===== config.mk =====
export PLATFORM = asap7
export DESIGN_NAME = clkdiv_ctrl_flat
export DESIGN_NICKNAME = d
export VERILOG_FILES = /design/src/rtl/clkdiv_pkg.sv /design/src/rtl/clkdiv_if.sv /design/src/rtl/clkdiv_period_cnt.sv /design/src/rtl/clkdiv_ctrl.sv /design/src/flat_wrapper.sv
export SDC_FILE = /design/constraint.sdc
export NUM_CORES = 1
export LEC_CHECK = 0
export BUFFER_PORTS_ARGS = -buffer_cell BUFx4_ASAP7_75t_R
export CAP_MARGIN = 10
export CORE_MARGIN = 1
export CORE_UTILIZATION = 30
export CORNER = TC
export DETAILED_ROUTE_END_ITERATION = 10
export PLACE_DENSITY = 0.57
export SETUP_SLACK_MARGIN = 10.0
export SLEW_MARGIN = 20
export SYNTH_ARGS = -nofsm -noshare
export SYNTH_HDL_FRONTEND = slang
export SYNTH_SLANG_ARGS = --single-unit
export TNS_END_PERCENT = 100

===== constraint.sdc =====
# times in ps, capacitances in fF
create_clock -name clk16MHz -period 430 [get_ports clk16MHz]
set_input_delay 64.5 -clock clk16MHz [delete_from_list [all_inputs] [get_ports clk16MHz]]
set_output_delay 64.5 -clock clk16MHz [all_outputs]
set_load 1 [all_outputs]

===== src/rtl/clkdiv_pkg.sv =====
// clkdiv_pkg: shared states, ratio limits and helpers for the clock-divider controller
package clkdiv_pkg;
  typedef enum logic [1:0] {IDLE, RUN, STOP} state_t;
  localparam int DIV_MIN = 2;
  localparam int DIV_2MHZ = 8;
  localparam int DIV_1MHZ = 16;
  function automatic int unsigned hi_len(input int unsigned div);
    return (div + 1) >> 1;
  endfunction
endpackage


===== src/rtl/clkdiv_if.sv =====
// clkdiv_if: ratio configuration handshake
interface clkdiv_if #(parameter int DIV_W = 8);
  logic cfg_valid;
  logic [DIV_W-1:0] cfg_div;
  logic cfg_ready;
  logic cfg_err;
  modport master(output cfg_valid, cfg_div, input cfg_ready, cfg_err);
  modport slave(input cfg_valid, cfg_div, output cfg_ready, cfg_err);
endinterface


===== src/rtl/clkdiv_period_cnt.sv =====
// clkdiv_period_cnt: period counter with wrap detect and next-cycle high-phase compare
module clkdiv_period_cnt
  import clkdiv_pkg::*;
#(
  parameter int DIV_W = 8
) (
  input  logic             clk16MHz,
  input  logic             reset,
  input  logic             en,
  input  logic [DIV_W-1:0] div,
  output logic [DIV_W-1:0] cnt,
  output logic             wrap,
  output logic             hi
);
  logic [DIV_W-1:0] cnt_nxt;
  // hi refers to the count about to be loaded; at a wrap that count is 0,
  // which is high under any legal ratio, so a ratio swap cannot glitch it
  always_comb begin
    wrap = en && (cnt == div - DIV_W'(1));
    cnt_nxt = (en && !wrap) ? cnt + DIV_W'(1) : '0;
    hi = 32'(cnt_nxt) < hi_len(32'(div));
  end
  always_ff @(posedge clk16MHz or negedge reset)
    if (!reset) cnt <= '0;
    else cnt <= cnt_nxt;
endmodule


===== src/rtl/clkdiv_ctrl.sv =====
// clkdiv_ctrl: run/stop FSM, ratio handshake and registered divided clock with tick
module clkdiv_ctrl
  import clkdiv_pkg::*;
#(
  parameter int DIV_W = 8,
  parameter int DEFAULT_DIV = DIV_2MHZ
) (
  input  logic     clk16MHz,
  input  logic     reset,
  input  logic     run_en,
  clkdiv_if.slave  cfg,
  output logic     clk_out,
  output logic     tick,
  output logic     busy
);
  state_t state, state_nxt;
  logic [DIV_W-1:0] div_cur, div_nxt, div_pend, cnt;
  logic pend, pend_nxt, wrap, hi, busy_nxt, acc, bad, apply_now;
  clkdiv_period_cnt #(.DIV_W(DIV_W)) u_cnt (
    .clk16MHz,
    .reset,
    .en(busy),
    .div(div_cur),
    .cnt,
    .wrap,
    .hi
  );
  assign busy = state != IDLE;
  assign cfg.cfg_ready = !pend;
  // a ratio accepted while idle or on a wrap takes effect immediately; otherwise it waits
  always_comb begin
    bad = cfg.cfg_valid && !pend && cfg.cfg_div < DIV_W'(DIV_MIN);
    acc = cfg.cfg_valid && !pend && !bad;
    apply_now = acc && (!busy || wrap);
    state_nxt = run_en ? RUN : (state == IDLE || wrap) ? IDLE : STOP;
    busy_nxt = state_nxt != IDLE;
    div_nxt = apply_now ? cfg.cfg_div : (wrap && pend) ? div_pend : div_cur;
    pend_nxt = (acc && !apply_now) || (pend && !wrap);
  end
  always_ff @(posedge clk16MHz or negedge reset)
    if (!reset) begin
      state <= IDLE;
      div_cur <= DIV_W'(DEFAULT_DIV);
      div_pend <= '0;
      pend <= 1'b0;
      clk_out <= 1'b0;
      tick <= 1'b0;
      cfg.cfg_err <= 1'b0;
    end else begin
      state <= state_nxt;
      div_cur <= div_nxt;
      pend <= pend_nxt;
      if (acc) div_pend <= cfg.cfg_div;
      clk_out <= busy_nxt && hi;
      tick <= busy_nxt && (busy ? wrap : cnt == '0);
      cfg.cfg_err <= bad;
    end
endmodule


===== src/flat_wrapper.sv =====
// flat-port wrapper written by rule: the top's interface ports become plain ports
module clkdiv_ctrl_flat import clkdiv_pkg::*;
#(
  parameter int DIV_W = 8,
  parameter int DEFAULT_DIV = DIV_2MHZ
)
  (clk16MHz, reset, run_en, clk_out, tick, busy, cfg_cfg_valid, cfg_cfg_div, cfg_cfg_ready, cfg_cfg_err);
  clkdiv_if #(.DIV_W(DIV_W)) cfg_i ();
  input  logic clk16MHz;
  input  logic reset;
  input  logic run_en;
  output logic clk_out;
  output logic tick;
  output logic busy;
  input wire logic [$bits(cfg_i.cfg_valid)-1:0] cfg_cfg_valid;
  input wire logic [$bits(cfg_i.cfg_div)-1:0] cfg_cfg_div;
  output wire logic [$bits(cfg_i.cfg_ready)-1:0] cfg_cfg_ready;
  output wire logic [$bits(cfg_i.cfg_err)-1:0] cfg_cfg_err;
  assign cfg_i.cfg_valid = cfg_cfg_valid;
  assign cfg_i.cfg_div = cfg_cfg_div;
  assign cfg_cfg_ready = cfg_i.cfg_ready;
  assign cfg_cfg_err = cfg_i.cfg_err;
  clkdiv_ctrl #(.DIV_W(DIV_W), .DEFAULT_DIV(DEFAULT_DIV)) u_core (.clk16MHz(clk16MHz), .reset(reset), .run_en(run_en), .cfg(cfg_i), .clk_out(clk_out), .tick(tick), .busy(busy));
endmodule

===== asap7_excerpts/config.mk =====
# Some lines of asap7/config.mk
# A value set with ?= is a default, which the design's own settings replace.
export DONT_USE_CELLS          = *x1p*_ASAP7* *xp*_ASAP7*
export DONT_USE_CELLS          += SDF* ICG*
export IO_PLACER_H             ?= M4
export IO_PLACER_V             ?= M5
export MIN_ROUTING_LAYER       ?= M2
export MIN_CLK_ROUTING_LAYER   ?= M4
export MAX_ROUTING_LAYER       ?= M7

===== asap7_excerpts/tech.lef =====
# Some lines of asap7/lef/asap7_tech_1x_201209.lef
LAYER M1
  TYPE ROUTING ;
  DIRECTION VERTICAL ;
  PITCH 0.036 ;
  WIDTH 0.018 ;
END M1
LAYER M2
  TYPE ROUTING ;
  DIRECTION HORIZONTAL ;
  WIDTH 0.018 ;
  PITCH 0.045 0.036 ;
END M2
LAYER M3
  TYPE ROUTING ;
  DIRECTION VERTICAL ;
  PITCH 0.036 ;
  WIDTH 0.018 ;
END M3
LAYER M4
  TYPE ROUTING ;
  DIRECTION HORIZONTAL ;
  PITCH 0.048 ;
  WIDTH 0.024 ;
END M4
LAYER M5
  TYPE ROUTING ;
  DIRECTION VERTICAL ;
  PITCH 0.048 ;
  WIDTH 0.024 ;
END M5
LAYER M6
  TYPE ROUTING ;
  DIRECTION HORIZONTAL ;
  PITCH 0.064 ;
  WIDTH 0.032 ;
END M6
LAYER M7
  TYPE ROUTING ;
  DIRECTION VERTICAL ;
  PITCH 0.064 ;
  WIDTH 0.032 ;
  TYPE ROUTING ;
  DIRECTION VERTICAL ;
END M7
# Some lines of asap7/lef/asap7sc7p5t_28_R_1x_220121a.lef
SITE asap7sc7p5t
  CLASS CORE ;
  SIZE 0.054 BY 0.270 ;
END asap7sc7p5t

===== asap7_excerpts/setRC.tcl =====
# Some lines of asap7/setRC.tcl
# kohm/um and fF/um, for estimates until the routed wires are extracted.
set_layer_rc -layer M2 -resistance 4.62311E-02 -capacitance 1.84542E-01
set_layer_rc -layer M3 -resistance 3.63251E-02 -capacitance 1.53955E-01
set_layer_rc -layer M4 -resistance 2.03083E-02 -capacitance 1.89434E-01
set_layer_rc -layer M5 -resistance 1.93005E-02 -capacitance 1.71593E-01
set_layer_rc -layer M6 -resistance 1.18619E-02 -capacitance 1.76146E-01
set_layer_rc -layer M7 -resistance 1.25311E-02 -capacitance 1.47030E-01
set_wire_rc -signal -resistance 3.23151E-02 -capacitance 1.73323E-01
set_wire_rc -clock -resistance 5.13971E-02 -capacitance 1.44549E-01

===== asap7_excerpts/cells.lib =====
/* Excerpt of the cell library that the flow read, with its values unchanged. Cells: for some kinds
   of gate, the type with the most instances after synthesis (run 1). It also covers part of the
   worst setup path after synthesis (run 1). Delay tables are given for some arcs of that path, cut
   to the rows and columns near its slews and loads. Of an arc's conditions, only those that set its
   delay on the path are kept. Units and nominal conditions, the same in each file, are given once.
   Other cells, attributes and tables are omitted. */
/* asap7/lib/NLDM/asap7sc7p5t_INVBUF_RVT_TT_nldm_220122.lib.gz */
library (asap7sc7p5t_INVBUF_RVT_TT_nldm_211120) {
  delay_model : table_lookup;
  capacitive_load_unit (1,ff);
  leakage_power_unit : "1pW";
  time_unit : "1ps";
  voltage_unit : "1V";
  nom_temperature : 25;
  nom_voltage : 0.7;
  operating_conditions (PVT_0P7V_25C) {
    process : 1;
    temperature : 25;
    voltage : 0.7;
  }
  lu_table_template (delay_template_7x7_x1) {
    variable_1 : input_net_transition;
    variable_2 : total_output_net_capacitance;
  }
  cell (BUFx12f_ASAP7_75t_R) {
    area : 0.26244;
    pin (Y) {
      direction : output;
      function : "A";
      timing () {
        related_pin : "A";
        timing_sense : positive_unate;
        timing_type : combinational;
        cell_rise (delay_template_7x7_x1) {
          index_1 ("10, 20");
          index_2 ("5.76, 11.52, 23.04");
          values ( \
            "16.961, 19.547, 24.0485", \
            "20.194, 22.7676, 27.2723" \
          );
        }
      }
    }
    pin (A) {
      direction : input;
      capacitance : 2.34288;
    }
  }
  cell (INVx1_ASAP7_75t_R) {
    area : 0.04374;
    leakage_power () {
      value : 51.1588;
    }
    pin (Y) {
      direction : output;
      function : "!A";
    }
    pin (A) {
      direction : input;
      capacitance : 0.619928;
    }
  }
}
/* asap7/lib/NLDM/asap7sc7p5t_SEQ_RVT_TT_nldm_220123.lib */
library (asap7sc7p5t_SEQ_RVT_TT_nldm_220123) {
  lu_table_template (delay_template_7x7) {
    variable_1 : input_net_transition;
    variable_2 : total_output_net_capacitance;
  }
  cell (DFFASRHQNx1_ASAP7_75t_R) {
    area : 0.37908;
    leakage_power () {
      value : 288.555;
    }
    pin (QN) {
      direction : output;
      function : "IQN";
      timing () {
        related_pin : "CLK";
        timing_sense : non_unate;
        timing_type : rising_edge;
        cell_rise (delay_template_7x7) {
          index_1 ("5, 10");
          index_2 ("1.44, 2.88, 5.76");
          values ( \
            "56.4726, 65.0016, 79.1087", \
            "58.1956, 66.7304, 80.8384" \
          );
        }
      }
    }
    pin (CLK) {
      direction : input;
      capacitance : 0.462899;
    }
    pin (D) {
      direction : input;
      capacitance : 0.561679;
    }
    pin (RESETN) {
      direction : input;
      capacitance : 0.73979;
    }
    pin (SETN) {
      direction : input;
      capacitance : 1.07945;
    }
    ff (IQN,IQNN) {
      clear : "!SETN";
      clocked_on : "CLK";
      next_state : "!D";
      preset : "!RESETN";
    }
  }
}
/* asap7/lib/NLDM/asap7sc7p5t_SIMPLE_RVT_TT_nldm_211120.lib.gz */
library (asap7sc7p5t_SIMPLE_RVT_TT_nldm_211120) {
  lu_table_template (delay_template_7x7_x1) {
    variable_1 : input_net_transition;
    variable_2 : total_output_net_capacitance;
  }
  cell (AND5x2_ASAP7_75t_R) {
    area : 0.2916;
    pin (Y) {
      direction : output;
      function : "(A * B * C * D * E)";
      timing () {
        related_pin : "D";
        timing_sense : positive_unate;
        timing_type : combinational;
        cell_rise (delay_template_7x7_x1) {
          index_1 ("20, 40, 80, 160");
          index_2 ("5.76, 11.52");
          values ( \
            "52.8136, 65.9323", \
            "56.3704, 69.4962", \
            "61.7423, 75.1035", \
            "69.3253, 82.8388" \
          );
        }
      }
    }
    pin (A) {
      direction : input;
      capacitance : 0.997415;
    }
    pin (B) {
      direction : input;
      capacitance : 0.948971;
    }
    pin (C) {
      direction : input;
      capacitance : 0.977818;
    }
    pin (D) {
      direction : input;
      capacitance : 0.947618;
    }
    pin (E) {
      direction : input;
      capacitance : 0.934934;
    }
  }
  cell (NAND2x1_ASAP7_75t_R) {
    area : 0.08748;
    leakage_power () {
      value : 91.2355;
    }
    pin (Y) {
      direction : output;
      function : "(!A) + (!B)";
      timing () {
        related_pin : "B";
        timing_sense : negative_unate;
        timing_type : combinational;
        cell_fall (delay_template_7x7_x1) {
          index_1 ("5, 10");
          index_2 ("0.72, 1.44");
          values ( \
            "6.5223, 8.65977", \
            "8.14373, 10.2745" \
          );
        }
      }
    }
    pin (A) {
      direction : input;
      capacitance : 0.990183;
    }
    pin (B) {
      direction : input;
      capacitance : 0.990331;
    }
  }
  cell (OR3x1_ASAP7_75t_R) {
    area : 0.08748;
    pin (Y) {
      direction : output;
      function : "(A) + (B) + (C)";
      timing () {
        related_pin : "A";
        timing_sense : positive_unate;
        timing_type : combinational;
        cell_fall (delay_template_7x7_x1) {
          index_1 ("5, 10, 20");
          index_2 ("1.44, 2.88");
          values ( \
            "29.3404, 35.2803", \
            "30.3813, 36.3023", \
            "33.2429, 39.1567" \
          );
        }
      }
    }
    pin (A) {
      direction : input;
      capacitance : 0.591509;
    }
    pin (B) {
      direction : input;
      capacitance : 0.553062;
    }
    pin (C) {
      direction : input;
      capacitance : 0.553348;
    }
  }
  cell (XNOR2x2_ASAP7_75t_R) {
    area : 0.16038;
    leakage_power () {
      value : 236.537;
    }
    pin (Y) {
      direction : output;
      function : "(A * B) + (!A * !B)";
      timing () {
        related_pin : "A";
        timing_sense : negative_unate;
        timing_type : combinational;
        when : "!B";
        cell_fall (delay_template_7x7_x1) {
          index_1 ("20, 40");
          index_2 ("1.44, 2.88, 5.76");
          values ( \
            "38.5392, 42.1549, 48.0828", \
            "43.2003, 46.8208, 52.7563" \
          );
        }
      }
    }
    pin (A) {
      direction : input;
      capacitance : 0.972655;
    }
    pin (B) {
      direction : input;
      capacitance : 0.940348;
    }
  }
}

== Word-level counts from Yosys, hierarchy flattened ==
Index checks and enable logic that the tools add are counted.

* Register bits: 30
* Input port bits: 12
* Output and inout bits: 5
* Word-level logic and storage cells: 44

* Add/sub/neg operators: 3
* Order comparisons: 2
* Equal/unequal tests: 1
* Muxes and demuxes: 6
* Reduce and logical (&&, ||, !) cells: 24

{| class="wikitable"
|+ Operator list
! operator !! number
|-
| 8-bit 2-to-1 mux || 3
|-
| 1-bit logical AND || 11
|-
| 8-bit by 1-bit adder with 9-bit output, second input constant || 1
|-
| 8-bit by 1-bit adder with 8-bit output, second input constant || 1
|-
| 8-bit equality test || 1
|-
| 8-bit zero test || 1
|-
| 8-bit by 2-bit < comparator with 1-bit output, second input constant || 1
|-
| 8-bit < comparator || 1
|-
| 8-bit by 1-bit subtractor with 8-bit output, second input constant || 1
|-
| 2-bit nonzero test || 3
|-
| 1-bit zero test || 5
|-
| 2-bit 2-to-1 mux || 2
|-
| 1-bit logical OR || 3
|-
| 2-bit zero test || 1
|-
| 1-bit 2-to-1 mux || 1
|}

== Longest topological paths before layout ==
Gate-level depths: netlist (run 1).

* Depth after elaboration: 9
* Depth in mapped cells: 11
* Depth with buffers taken out: 8

== Modules after synthesis ==
From an unflattened synthesis (run 1), not the netlist that was laid out.

* Cell total of the unflattened synthesis: 210
* Area, all modules: 29.306 µm²

{| class="wikitable"
|+ By module, submodules not included
! module !! instances !! cells each !! area each (µm²) !! seq. area each (µm²)
|-
| clkdiv_ctrl || 1 || 98 || 15.236 || 8.340
|-
| clkdiv_period_cnt || 1 || 112 || 14.070 || 3.033
|}

== Worst setup path after synthesis (run 1) ==
No wires, ideal clock.

* Path kind: register to register
* Start point: register u_core.div_cur[3]
* End point: register u_core.div_cur[5]
* Setup time: 8.5 ps
* Data arrival time: 394.2 ps
* Required time: 421.5 ps
* Path slack: 27.3 ps
* Stages on the path, launching flop included: 11
* Path buffers: 2
* Period minus slack after synthesis: 402.7 ps
* Path through: DFFASRHQNx1 AND5x2 XNOR2x2 OR3x1 AOI211x1 AND3x1 BUFx6f BUFx12f NAND2x1 OA211x2 AO21x2

* Word-level cells in the longest chain between the ends: 6
* Elaborated cells between the ends (all ways): 8
* Classes of those cells: add/sub: 1; eq/ne: 1; mux: 1; reduce/logical: 5

{| class="wikitable"
|+ Ends and longest elaborated chain
! item !! line !! text
|-
| start, declared || clkdiv_ctrl.sv:17 || <nowiki>logic [DIV_W-1:0] div_cur, div_nxt, div_pend, cnt;</nowiki>
|-
| start signal, assigned || clkdiv_ctrl.sv:43 || <nowiki>div_cur <= DIV_W'(DEFAULT_DIV);</nowiki>
|-
| start signal, assigned || clkdiv_ctrl.sv:51 || <nowiki>div_cur <= div_nxt;</nowiki>
|-
| 8-bit by 1-bit subtractor with 8-bit output * || clkdiv_period_cnt.sv:19 || <nowiki>wrap = en && (cnt == div - DIV_W'(1));</nowiki>
|-
| 8-bit equality test * || clkdiv_period_cnt.sv:19 ||
|-
| 1-bit logical AND * || clkdiv_period_cnt.sv:19 ||
|-
| 1-bit logical OR || clkdiv_ctrl.sv:34 || <nowiki>apply_now = acc && (!busy || wrap);</nowiki>
|-
| 1-bit logical AND || clkdiv_ctrl.sv:34 ||
|-
| 8-bit 2-to-1 mux / 2-bit nonzero test (equally long branches) || - ||
|}

Mark *: on every way between the ends. The rest lies on a longest branch, timed or not.
A chain may end at the register's enable or synchronous reset.

== Worst setup path after layout (run 1) ==
* Start point: register u_core.div_cur[2]
* End point: register u_core.div_cur[5]

Same word-level chain as after synthesis.

== The excerpt's cells in the synthesized netlist (run 1) ==
{| class="wikitable"
|+ Instances and area
! cell type !! number !! area of all instances (µm²)
|-
| DFFASRHQNx1 || 30 || 11.372
|-
| NAND2x1 || 21 || 1.837
|-
| INVx1 || 20 || 0.875
|-
| XNOR2x2 || 13 || 2.085
|-
| OR3x1 || 8 || 0.700
|-
| AND5x2 || 1 || 0.292
|-
| BUFx12f || 1 || 0.262
|-
| types not in the excerpt (29) || 110 || 12.072
|-
| total || 204 || 29.495
|}

== Slew, load and delay along the worst setup path after synthesis (run 1) ==
No wires, ideal clock.

* Path kind: register to register
* Clock arrival at the launching flip-flop: 0.0 ps

{| class="wikitable"
|+ Arc by arc
! cell type !! arc !! edges !! input transition (ps) !! output load (fF) !! arc delay (ps) !! arrival at the output (ps)
|-
| DFFASRHQNx1 || CLK->QN || rise->rise || 0.0 || 5.16 || 74.4 || 74.4
|-
| AND5x2 || D->Y || rise->rise || 58.2 || 2.73 || 51.9 || 126.3
|-
| XNOR2x2 || A->Y || rise->fall || 22.8 || 0.59 || 37.1 || 163.3
|-
| OR3x1 || A->Y || fall->fall || 9.1 || 1.70 || 31.3 || 194.6
|-
| AOI211x1 || B->Y || fall->rise || 18.5 || 7.04 || 53.2 || 247.8
|-
| AND3x1 || C->Y || rise->rise || 97.8 || 1.20 || 37.4 || 285.2
|-
| BUFx6f || A->Y || rise->rise || 18.3 || 8.28 || 23.4 || 308.7
|-
| BUFx12f || A->Y || rise->rise || 16.5 || 6.11 || 19.2 || 327.9
|-
| NAND2x1 || B->Y || rise->fall || 9.8 || 0.39 || 7.1 || 335.0
|-
| OA211x2 || B->Y || fall->fall || 9.0 || 0.57 || 34.1 || 369.0
|-
| AO21x2 || B->Y || fall->fall || 12.6 || 0.56 || 25.2 || 394.2
|}

* Data arrival time: 394.2 ps
* Required time: 421.5 ps
* Path slack: 27.3 ps

==> out/summary.txt, run 1 <==
P_leak - 23.3 nW
Crit path cell chain - AND5x2 > XNOR2x2 > OR3x1 > AOI211x1 > AND3x1 > BUFx3 > NAND2x1 > OA211x2 > AO21x2
RR Endpoint - u_core.div_cur[5]
Synth async-reset ratio - 1.00
Maximum VDD drop - 2.77 mV
Setup bufs post-CTS - 0
Post-synth top cells - DFFASRHQNx1, NAND2x1, INVx1
M4 wire len - 47 um
Mapped Cells - 204
FP Rows - 36
Synth area leaders - DFFASRHQNx1, XNOR2x2, NAND2x1
CP endpoint - u_core.div_cur[5]
Count leader, synth - DFFASRHQNx1
Worst path arrival time - 441 ps
Final hold violations - 0
Setup Skew - 5.14 ps
WP depth - 9
Synth Area per Inst - 0.145 um2
DR WL M3 - 258 um
Final Slew Violations - 0
Worst Path Class, Setup - reg -> reg
Layout cell share with drive strength beyond 1 - 0.335
Max frequency - 2.55 GHz
CP bufs+invs - 1
Clk Latency, worst-skew pair - 51 ps
Avg WL per Cell - 1.64 um
Clk buf depth - 2
Final setup viols - 0
Post-cts sizing count - 0
Die area - 142 um2
Multi-input combinational cell area - 15.9 um2
CP max FO - 16
Drt first pass iters - 4
Wl on M2 - 220 um
Gr ovfl total - 0
Synth warn - 1
GPL Wtd Cong - 0.555
Worst r2r src - u_core.div_cur[2]
Initial core utilization - 0.307
Reg2reg path depth - 9
Synth cell types - 36
Reg2Reg Setup Slack - 37 ps
Synthesis-to-layout area growth - 16.5%
Delay-heaviest family, CP - simple AND/OR/NAND/NOR gates
Crit end category - register
Antenna Nets Post-Route - 0
Worst min path class - in -> reg
N_diodes - 0
Chip width - 11.9 um
CP max stage cell - DFFASRHQNx1
Max_slew headroom - 0.568
Vias in the first global route - 1,848
Global-route wire length before repair - 874 um
Detailed Place HPWL - 405 um
Setup TNS - 0 ps
#FFs+latches synth - 30
CTS tree - built
Via-per-instance ratio - 6.19
Crit path required time - 479 ps
Largest net degree at the start of global routing - 31
Crit-path max cell delay - 89 ps
H-tree levels - 2
Number of DRC markers in iteration 0 - 81
Ys flop type - DFFASRHQNx1
Unrepaired setup endpoints after global routing - false
Final period utilization - 0.913
Sink Count - 30
Wirelength, routed - 531 um
Synth Cell Area - 29.5 um2
Port Buf Inserts - 16
CTS Buf Count - 5
Total number of vias - 2,000
Post-synth top area share - 0.386
Cell taking the most area after synthesis - DFFASRHQNx1
Final core utilization - 0.358
Die height - 11.9 um
Cell Pwr Density - 12,400 nW/um2
Max cap viols - 0
Fin crit period - 393 ps
Root Buffer - BUFx2
# IOs - 17
Hold Crit Start - run_en
Layout filler cell count - 477
CP Launch Point - u_core.div_cur[2]
Status - finished, final reports clean
Core area - 96.1 um2
Total track usage - 0.0485
Nets@finish - 262
Reg area - 11.4 um2
Worst-path clk slew - 30 ps
CTS Hold Bufs - 0
Startpoint Class - register
Post-route DRC violation count - 0
Seq/Total Area, Yosys - 0.386
Slew at the pin closest to its max-slew limit - 138 ps
-- power by group --
group	switching (W)	total, W	internal [W]
sequential	0.0000374	0.000149	0.000112
clock	0.0000300	0.0000515	0.0000215
combinational	0.0000942	0.000225	0.000130
-- routing by layer --
| metal | vias to the layer above | global-route usage | share of wire |
|---|---|---|---|
| M1 | 770 | - | - |
| M2 | 1124 | 0.117 | 0.41 |
| M3 | 99 | 0.0921 | 0.49 |
| M4 | 7 | 0.0182 | 0.089 |
| M5 | 0 | 0.00988 | 0.0075 |
| M6 | 0 | 0 | 0 |
| M7 | - | 0 | 0 |
-- placed cells by master (no fill, tap or decap), drive strengths merged --
master     count
OR4            4
OR2            4
INV           22
BUF           28
OR3            8
AO221          3
TIEHI         30
AOI22          1
NAND2         21
NAND3          2
AO211          1
AND2           5
AND3          11
XNOR2         13
NOR3           1
OAI22          1
OA211         10
AND5           4
AOI21          2
DFFASRHQN     30
AOI211         1
OAI21          6
AO21          14
AO32           4
AND4           2
NOR2           5
XOR2           7
AOI221         1
OA21          10
-- through the flow --
| step | area [um2] | hold slack, ps | cells | power (W) | setup WS (ps) |
|---|---|---|---|---|---|
| 2_1_floorplan | 30.8 | 37.8 | 233 | 0.000353 | 27.3 |
| 3_3_place_gp | 33.7 | 72.9 | 315 | 0.000375 | 44.4 |
| 3_5_place_dp | 33.7 | 72.6 | 315 | 0.000376 | 40.8 |
| 4_1_cts | 34.4 | 17.8 | 323 | 0.000427 | 37.0 |
| 5_1_grt | 34.4 | 15.2 | 323 | 0.000442 | 24.4 |
| 6_report | 34.4 | 19.0 | 323 | 0.000426 | 37.3 |
-- final cells by class --
cell class,count,share of cell area
Clock inverter,2,0.00424
Sequential cell,30,0.331
Tap cell,72,0.0611
Clock buffer,6,0.0157
Timing Repair Buffer,22,0.0628
Inverter,20,0.0255
Tie cell,30,0.0382
Multi-Input combinational cell,141,0.462
-- worst min-delay path by stage --
| stage | endpoint | depth (start not counted) |
|---|---|---|
| 6_report | u_core.state[0] | 1 |
| 5_1_grt | u_core.state[0] | 1 |
| 4_1_cts | u_core.state[0] | 1 |
| 3_5_place_dp | u_core.div_pend[1] | 2 |
| 3_3_place_gp | u_core.div_pend[3] | 2 |
| 2_1_floorplan | u_core.div_cur[3] | 0 |
-- kinds of logic after synthesis --
group	Yosys count	share of synthesized area
AO/OA/AOI/OAI	54	0.210
buffers and inverters	32	0.0751
flip-flops	30	0.386
other	1	0.00148
AND/OR/NAND/NOR	67	0.219
XOR/XNOR	20	0.109
-- sequential cells by signal (all words and copies together) (netlist names) --
name and count:
u_core.state 2, u_core.div_pend 8, u_core.pend 1, u_core.clk_out 1, u_core.cfg.cfg_err 1, u_core.tick 1
u_core.div_cur 8, u_core.u_cnt.cnt 8
Power figures use the tool's default switching activity.
==> inputs of run 2 (changes only) <==
--- a/config.mk
+++ b/config.mk
@@ -7,11 +7,13 @@
 export LEC_CHECK = 0
 export BUFFER_PORTS_ARGS = -buffer_cell BUFx4_ASAP7_75t_R
 export CAP_MARGIN = 10
+export CELL_PAD_IN_SITES_DETAIL_PLACEMENT = 1
+export CELL_PAD_IN_SITES_GLOBAL_PLACEMENT = 2
 export CORE_MARGIN = 1
 export CORE_UTILIZATION = 30
 export CORNER = TC
 export DETAILED_ROUTE_END_ITERATION = 10
-export PLACE_DENSITY = 0.57
+export PLACE_DENSITY = 0.72
 export SETUP_SLACK_MARGIN = 10.0
 export SLEW_MARGIN = 20
 export SYNTH_ARGS = -nofsm -noshare
==> constraint.sdc (replaced) <==
# times in ps, capacitances in fF
create_clock -name clk16MHz -period 510 [get_ports clk16MHz]
set_input_delay 76.5 -clock clk16MHz [delete_from_list [all_inputs] [get_ports clk16MHz]]
set_output_delay 76.5 -clock clk16MHz [all_outputs]
set_load 1 [all_outputs]
==> out/summary.txt, run 2 (synthesis gave the netlist of run 1 again) <==
DR WL M3 - 285 um (was 258 um)
Post-Place Cells - 311 (was 315)
Max cap viols - 0 (unchanged)
Die height - 11.9 um (unchanged)
Chip width - 11.9 um (unchanged)
Reg2Reg Setup Slack - 95 ps (was 37 ps)
Antenna Nets Post-Route - 0 (unchanged)
Setup TNS - 0 ps (unchanged)
Layout cell share with drive strength beyond 1 - 0.324 (was 0.335)
FP Rows - 36 (unchanged)
Status - finished, final reports clean (unchanged)
Clk Latency, worst-skew pair - 51 ps (about the same)
Reg area - 11.4 um2 (unchanged)
Worst-path clk slew - 31 ps (was 30 ps)
Worst Path Class, Setup - reg -> reg (unchanged)
Setup Skew - 4.82 ps (was 5.14 ps)
Multi-input combinational cell area - 15.9 um2 (unchanged)
Setup bufs post-CTS - 0 (unchanged)
Number of DRC markers in iteration 0 - 60 (was 81)
Total number of vias - 1,945 (was 2,000)
Unrepaired setup endpoints after global routing - false (unchanged)
Wirelength, routed - 567 um (was 531 um)
Fin crit period - 415 ps (was 393 ps)
DR top layer - M5 (unchanged)
Port Buf Inserts - 16 (unchanged)
# IOs - 17 (unchanged)
Clk buf depth - 2 (unchanged)
M4 wire len - 34 um (was 47 um)
Crit path required time - 556 ps (was 479 ps)
Core area - 96.1 um2 (unchanged)
Slew at the pin closest to its max-slew limit - 142 ps (was 138 ps)
Max_slew headroom - 0.556 (was 0.568)
Worst path arrival time - 461 ps (was 441 ps)
Via-per-instance ratio - 6.10 (was 6.19)
Final setup margin - 95.0 ps (was 37.3 ps)
Post-route DRC violation count - 0 (unchanged)
Final period utilization - 0.814 (was 0.913)
GPL Wtd Cong - 0.515 (was 0.555)
Max frequency - 2.41 GHz (was 2.55 GHz)
Pre-CTS WS - 97.4 ps (was 40.8 ps)
Detailed Place HPWL - 437 um (was 405 um)
Avg WL per Cell - 1.78 um (was 1.64 um)
Vias in the first global route - 1,931 (was 1,848)
Worst min path class - in -> reg (unchanged)
CTS Buf Count - 5 (unchanged)
CTS Hold Bufs - 0 (unchanged)
Die area - 142 um2 (unchanged)
Most frequent cells in the layout - DFFASRHQNx1, TIEHIx1, NAND2x1, INVx1, BUFx4 (unchanged)
Nets@finish - 258 (was 262)
Synthesis-to-layout area growth - 15.8% (was 16.5%)
Drt first pass iters - 4 (unchanged)
Cell Pwr Density - 10,600 nW/um2 (was 12,400 nW/um2)
Finished Layout Cells - 319 (was 323)
CTS tree - built (unchanged)
Wl on M2 - 240 um (was 220 um)
Final hold violations - 0 (unchanged)
Gr ovfl total - 0 (unchanged)
P_leak - 22.9 nW (was 23.3 nW)
Crit end category - register (unchanged)
Final Slew Violations - 0 (unchanged)
Largest regs - u_core.div_cur (8), u_core.div_pend (8), u_core.u_cnt.cnt (8) (unchanged)
Final core utilization - 0.355 (was 0.358)
Sink Count - 30 (unchanged)
Initial core utilization - 0.307 (unchanged)
Root Buffer - BUFx2 (unchanged)
H-tree levels - 2 (unchanged)
Startpoint Class - register (unchanged)
Largest net degree at the start of global routing - 31 (unchanged)
Global-route wire length before repair - 937 um (was 874 um)
CP max FO - 16 (unchanged)
Final setup viols - 0 (unchanged)
Layout filler cell count - 571 (was 477)
Total track usage - 0.0532 (was 0.0485)
N_diodes - 0 (unchanged)
Post-cts sizing count - 0 (unchanged)
Pwr Total - 0.000362 W (was 0.000426 W)
Maximum VDD drop - 1.80 mV (was 2.77 mV)
## run 2: cell count changes in the layout (fill, tap and decap cells not counted)
cell and delta:
BUFx3 -4, BUFx10 +1, BUFx2 +1, INVx3 -2
## run 2: report_power, final
part | internal, W | leakage [nW] | total, W | switching [W]
clock network | 0.0000266 | 0.955 | 0.0000510 | 0.0000244
logic | 0.000106 | 16.9 | 0.000178 | 0.0000720
registers | 0.0000945 | 5.07 | 0.000133 | 0.0000384
## run 2: layout make-up
class | count | area share
repair buffers | 18 | 0.0529
flip-flops and latches | 30 | 0.333
clock buffers | 8 | 0.0239
inverters | 20 | 0.0256
tie cells | 30 | 0.0384
multi-input cells | 141 | 0.465
well taps | 72 | 0.0615
## run 2: worst paths after layout
check                                   start                  end  depth (start not counted)
setup reg to reg            u_core.div_cur[1]    u_core.div_cur[5]                          8
max in group asynchronous               reset    u_core.div_cur[3]                          1
min in group asynchronous               reset  u_core.u_cnt.cnt[0]                          1
hold reg to reg            u_core.div_pend[4]   u_core.div_pend[4]                          2
hold / removal                         run_en      u_core.state[0]                          1
setup / recovery            u_core.div_cur[1]    u_core.div_cur[5]                          8
## run 2: per-layer routing
metal	vias to the layer above	track usage
M1	762	-
M4	9	0.0182
M7	-	0
M5	0	0.0117
M6	0	0
M3	66	0.110
M2	1108	0.119
## run 2: per-stage QoR
stage / instance area, um2 / hold WS, ps
after global routing: 34.1 / 26.7
after CTS: 34.1 / 29.6
after global placement: 33.3 / 73.0
after detailed placement: 33.3 / 73.5
final: 34.1 / 30.0
after floorplan: 30.8 / 49.8
## run 2: worst max-delay path, stage by stage (launching register included)
cell and delay [ps]:
DFFASRHQNx1 103, AND5x2 56, XNOR2x2 38, OR3x1 32, AOI211x1 21, AND3x1 78, NAND2x1 16, OA211x2 39
AO21x2 26
==> inputs of run 3 (changes only) <==
--- a/config.mk
+++ b/config.mk
@@ -5,6 +5,7 @@
 export SDC_FILE = /design/constraint.sdc
 export NUM_CORES = 1
 export LEC_CHECK = 0
+export ABC_AREA = 1
 export BUFFER_PORTS_ARGS = -buffer_cell BUFx4_ASAP7_75t_R
 export CAP_MARGIN = 10
 export CELL_PAD_IN_SITES_DETAIL_PLACEMENT = 1
@@ -13,7 +14,7 @@
 export CORE_UTILIZATION = 30
 export CORNER = TC
 export DETAILED_ROUTE_END_ITERATION = 10
-export PLACE_DENSITY = 0.72
+export PLACE_DENSITY = 0.75
 export SETUP_SLACK_MARGIN = 10.0
 export SLEW_MARGIN = 20
 export SYNTH_ARGS = -nofsm -noshare
==> constraint.sdc (replaced) <==
# times in ps, capacitances in fF
create_clock -name clk16MHz -period 355 [get_ports clk16MHz]
set_input_delay 53.25 -clock clk16MHz [delete_from_list [all_inputs] [get_ports clk16MHz]]
set_output_delay 53.25 -clock clk16MHz [all_outputs]
set_load 1 [all_outputs]
==> out/summary.txt, run 3 <==
Status - finished with violations (was finished, final reports clean)
Violated checks - setup timing
Mapped Cells - 257 (was 204)
Clk buf depth - 2 (unchanged)
Crit-path max cell delay - 84 ps (was 103 ps)
Final hold violations - 0 (unchanged)
Layout cell share with drive strength beyond 1 - 0.331 (was 0.324)
DR WL M3 - 353 um (was 285 um)
Reg2reg path depth - 15 (was 8)
Vias in the first global route - 2,461 (was 1,931)
Initial core utilization - 0.305 (was 0.307)
Sink Count - 30 (unchanged)
Adder-Cell Fraction of Synth Area - 0 (unchanged)
GPL Wtd Cong - 0.555 (was 0.515)
Die area - 160 um2 (was 142 um2)
Final setup viols - 9 (was 0)
Avg WL per Cell - 1.62 um (was 1.78 um)
Fin crit period - 374 ps (was 415 ps)
Maximum VDD drop - 2.21 mV (was 1.80 mV)
Final setup margin - -19.0 ps (was 95.0 ps)
CTS Buf Count - 5 (unchanged)
# IOs - 17 (unchanged)
Detailed Place HPWL - 562 um (was 437 um)
CTS Hold Bufs - 0 (unchanged)
FP Rows - 39 (was 36)
Count leader, synth - INVx1 (was DFFASRHQNx1)
Crit end category - register (unchanged)
Drt first pass iters - 2 (was 4)
Final period utilization - 1.05 (was 0.814)
Synth area leaders - DFFASRHQNx1, OAI21x1, NOR2x1 (was DFFASRHQNx1, XNOR2x2, NAND2x1)
CP max stage cell - DFFASRHQNx1 (unchanged)
Synth warn - 1 (unchanged)
Worst Path Class, Setup - reg -> reg (unchanged)
Global-route wire length before repair - 1140 um (was 937 um)
Nets@finish - 361 (was 258)
Unrepaired setup endpoints after global routing - true (was false)
N_diodes - 0 (unchanged)
WP depth - 15 (was 8)
Total track usage - 0.0549 (was 0.0532)
Startpoint Class - register (unchanged)
Max_slew headroom - 0.755 (was 0.556)
Wirelength, routed - 693 um (was 567 um)
Layout filler cell count - 707 (was 571)
Seq/Total Area, Yosys - 0.333 (was 0.386)
#FFs+latches synth - 30 (unchanged)
Crit path required time - 392 ps (was 556 ps)
Root Buffer - BUFx4 (was BUFx2)
Clk Latency, worst-skew pair - 55 ps (was 51 ps)
Most frequent cells in the layout - BUFx3, INVx1, NOR2x1, DFFASRHQNx1, TIEHIx1 (was DFFASRHQNx1, TIEHIx1, NAND2x1, INVx1, BUFx4)
Gr ovfl total - 0 (unchanged)
Synth Cell Area - 34.1 um2 (was 29.5 um2)
Final core utilization - 0.393 (was 0.355)
Number of DRC markers in iteration 0 - 79 (was 60)
Worst r2r src - u_core.div_cur[0] (was u_core.div_cur[1])
Post-route DRC violation count - 0 (unchanged)
Largest regs - u_core.div_cur (8), u_core.div_pend (8), u_core.u_cnt.cnt (8) (unchanged)
Xor/xnor share of the synthesized area - 0.0709 (was 0.109)
Compound-cell area share of the yosys netlist - 0.204 (was 0.210)
Crit path cell chain - NAND2x2 > BUFx3 > OAI21x1 > NAND3x1 > NAND2x1 > NAND2x1 > NOR2x1 > NAND2x1 > OAI21x1 > BUFx3 > NOR3x1 > NOR2x1 > NAND2x1 > NOR2x1 > AOI21x1 (was AND5x2 > XNOR2x2 > OR3x1 > AOI211x1 > AND3x1 > NAND2x1 > OA211x2 > AO21x2)
Wl on M2 - 289 um (was 240 um)
Port Buf Inserts - 16 (unchanged)
P_leak - 43.1 nW (was 22.9 nW)
Setup Skew - 3.03 ps (was 4.82 ps)
Most common cell on crit path - NAND2x1
H-tree levels - 2 (unchanged)
CP max FO - 5 (was 16)
Synthesis-to-layout area growth - 29.1% (was 15.8%)
Max cap viols - 0 (unchanged)
Cell Pwr Density - 5420 nW/um2 (was 10,600 nW/um2)
Synth async-reset ratio - 1.00 (unchanged)
Via-per-instance ratio - 5.64 (was 6.10)
Max frequency - 2.67 GHz (was 2.41 GHz)
CP bufs+invs - 2 (was 0)
Delay-heaviest family, CP - simple AND/OR/NAND/NOR gates (unchanged)
Slew at the pin closest to its max-slew limit - 78.4 ps (was 142 ps)
Hold depth - 1 (unchanged)
Largest net degree at the start of global routing - 31 (unchanged)
Cell taking the most area after synthesis - DFFASRHQNx1 (unchanged)
Chip width - 12.7 um (was 11.9 um)
Synth Area per Inst - 0.133 um2 (was 0.145 um2)
Leading cell type in the layout, fill and taps excluded - BUFx3
Ys flop type - DFFASRHQNx1 (unchanged)
M4 wire len - 32 um (was 34 um)
Worst-path clk slew - 21 ps (was 31 ps)
Synth cell types - 32 (was 36)
Post-synth top area share - 0.333 (was 0.386)
Post-synth top cells - INVx1, NOR2x1, DFFASRHQNx1 (was DFFASRHQNx1, NAND2x1, INVx1)
Total number of vias - 2,414 (was 1,945)
Core area - 112 um2 (was 96.1 um2)
Pwr Total - 0.000239 W (was 0.000362 W)
Worst min path class - in -> reg (unchanged)
Largest family of logic cells by synthesized area - simple AND/OR/NAND/NOR gates (unchanged)
CTS tree - built (unchanged)
CP Launch Point - u_core.div_cur[0] (was u_core.div_cur[1])
Die height - 12.7 um (was 11.9 um)
Final Slew Violations - 0 (unchanged)
Hold Crit Start - run_en (unchanged)
Simple-Gate Fraction of Synth Area - 0.313 (was 0.219)
Antenna Nets Post-Route - 0 (unchanged)
Worst path arrival time - 411 ps (was 461 ps)
run 3: worst paths after layout:
path	endpoint	slack, ps
max in group asynchronous	u_core.div_cur[3]	303
min reg2reg	u_core.div_cur[2]	75
min	u_core.state[0]	9
min in group asynchronous	u_core.div_pend[1]	9
max reg2reg	u_core.clk_out	-19
max	u_core.clk_out	-19
run 3: layout make-up:
| cell class | instances | area [um2] | area share |
|---|---|---|---|
| Sequential cell | 30 | 11.4 | 0.258 |
| Clock buffer | 8 | 0.962 | 0.0218 |
| Tap cell | 78 | 2.27 | 0.0516 |
| Inverter | 37 | 1.66 | 0.0377 |
| Tie cell | 30 | 1.31 | 0.0298 |
| Multi-Input combinational cell | 180 | 20.1 | 0.456 |
| Timing Repair Buffer | 65 | 6.39 | 0.145 |
run 3: kinds of logic (layout without fill, tap and decap cells):
| family | Yosys count | after routing |
|---|---|---|
| AO/OA/AOI/OAI | 61 | 61 |
| XOR/XNOR | 15 | 15 |
| buffers and inverters | 46 | 110 |
| flip-flops | 30 | 30 |
| other | 1 | 30 |
| AND/OR/NAND/NOR | 104 | 104 |
run 3: per-stage QoR:
stage / worst slack (ps) / instances / hold WS (ps) / cell area (um2) / setup TNS [ps]
after floorplan: -11.5 / 286 / 26.6 / 35.4 / -43.0
after global placement: -23.1 / 413 / 69.5 / 42.3 / -77.9
after detailed placement: -29.1 / 413 / 69.2 / 42.3 / -119
after CTS: -22.4 / 425 / 7.42 / 43.7 / -167
after global routing: -36.4 / 428 / 5.99 / 44.1 / -279
final: -19.0 / 428 / 8.54 / 44.1 / -127
run 3: timing repair:
item                                   4_1_cts  5_1_grt
setup endpoints to repair                   11       17
endpoints found under the hold margin        0        0
pin swaps                                   11        6
cloned                                       1        0
gates resized for setup                      3        4
setup buffers                                3        3
run 3: power breakdown:
group | total [W] | switching [W] | internal, W
clock | 0.0000862 | 0.0000369 | 0.0000493
sequential | 0.0000879 | 0.00000442 | 0.0000835
combinational | 0.0000646 | 0.0000368 | 0.0000277
run 3: layer usage:
metal  part of all wire  track usage
M2                 0.42        0.124
M3                 0.51        0.115
M4                0.046       0.0135
M5                0.025       0.0144
M6                    0            0
M7                    0            0
run 3: worst register-to-register path: cells and delay by family, from the launching register on:
kind / cells / stage delay [ps]
flip-flops: 1 / 84
AND/OR/NAND/NOR: 10 / 172
AO/OA/AOI/OAI: 3 / 44
buffers and inverters: 2 / 56
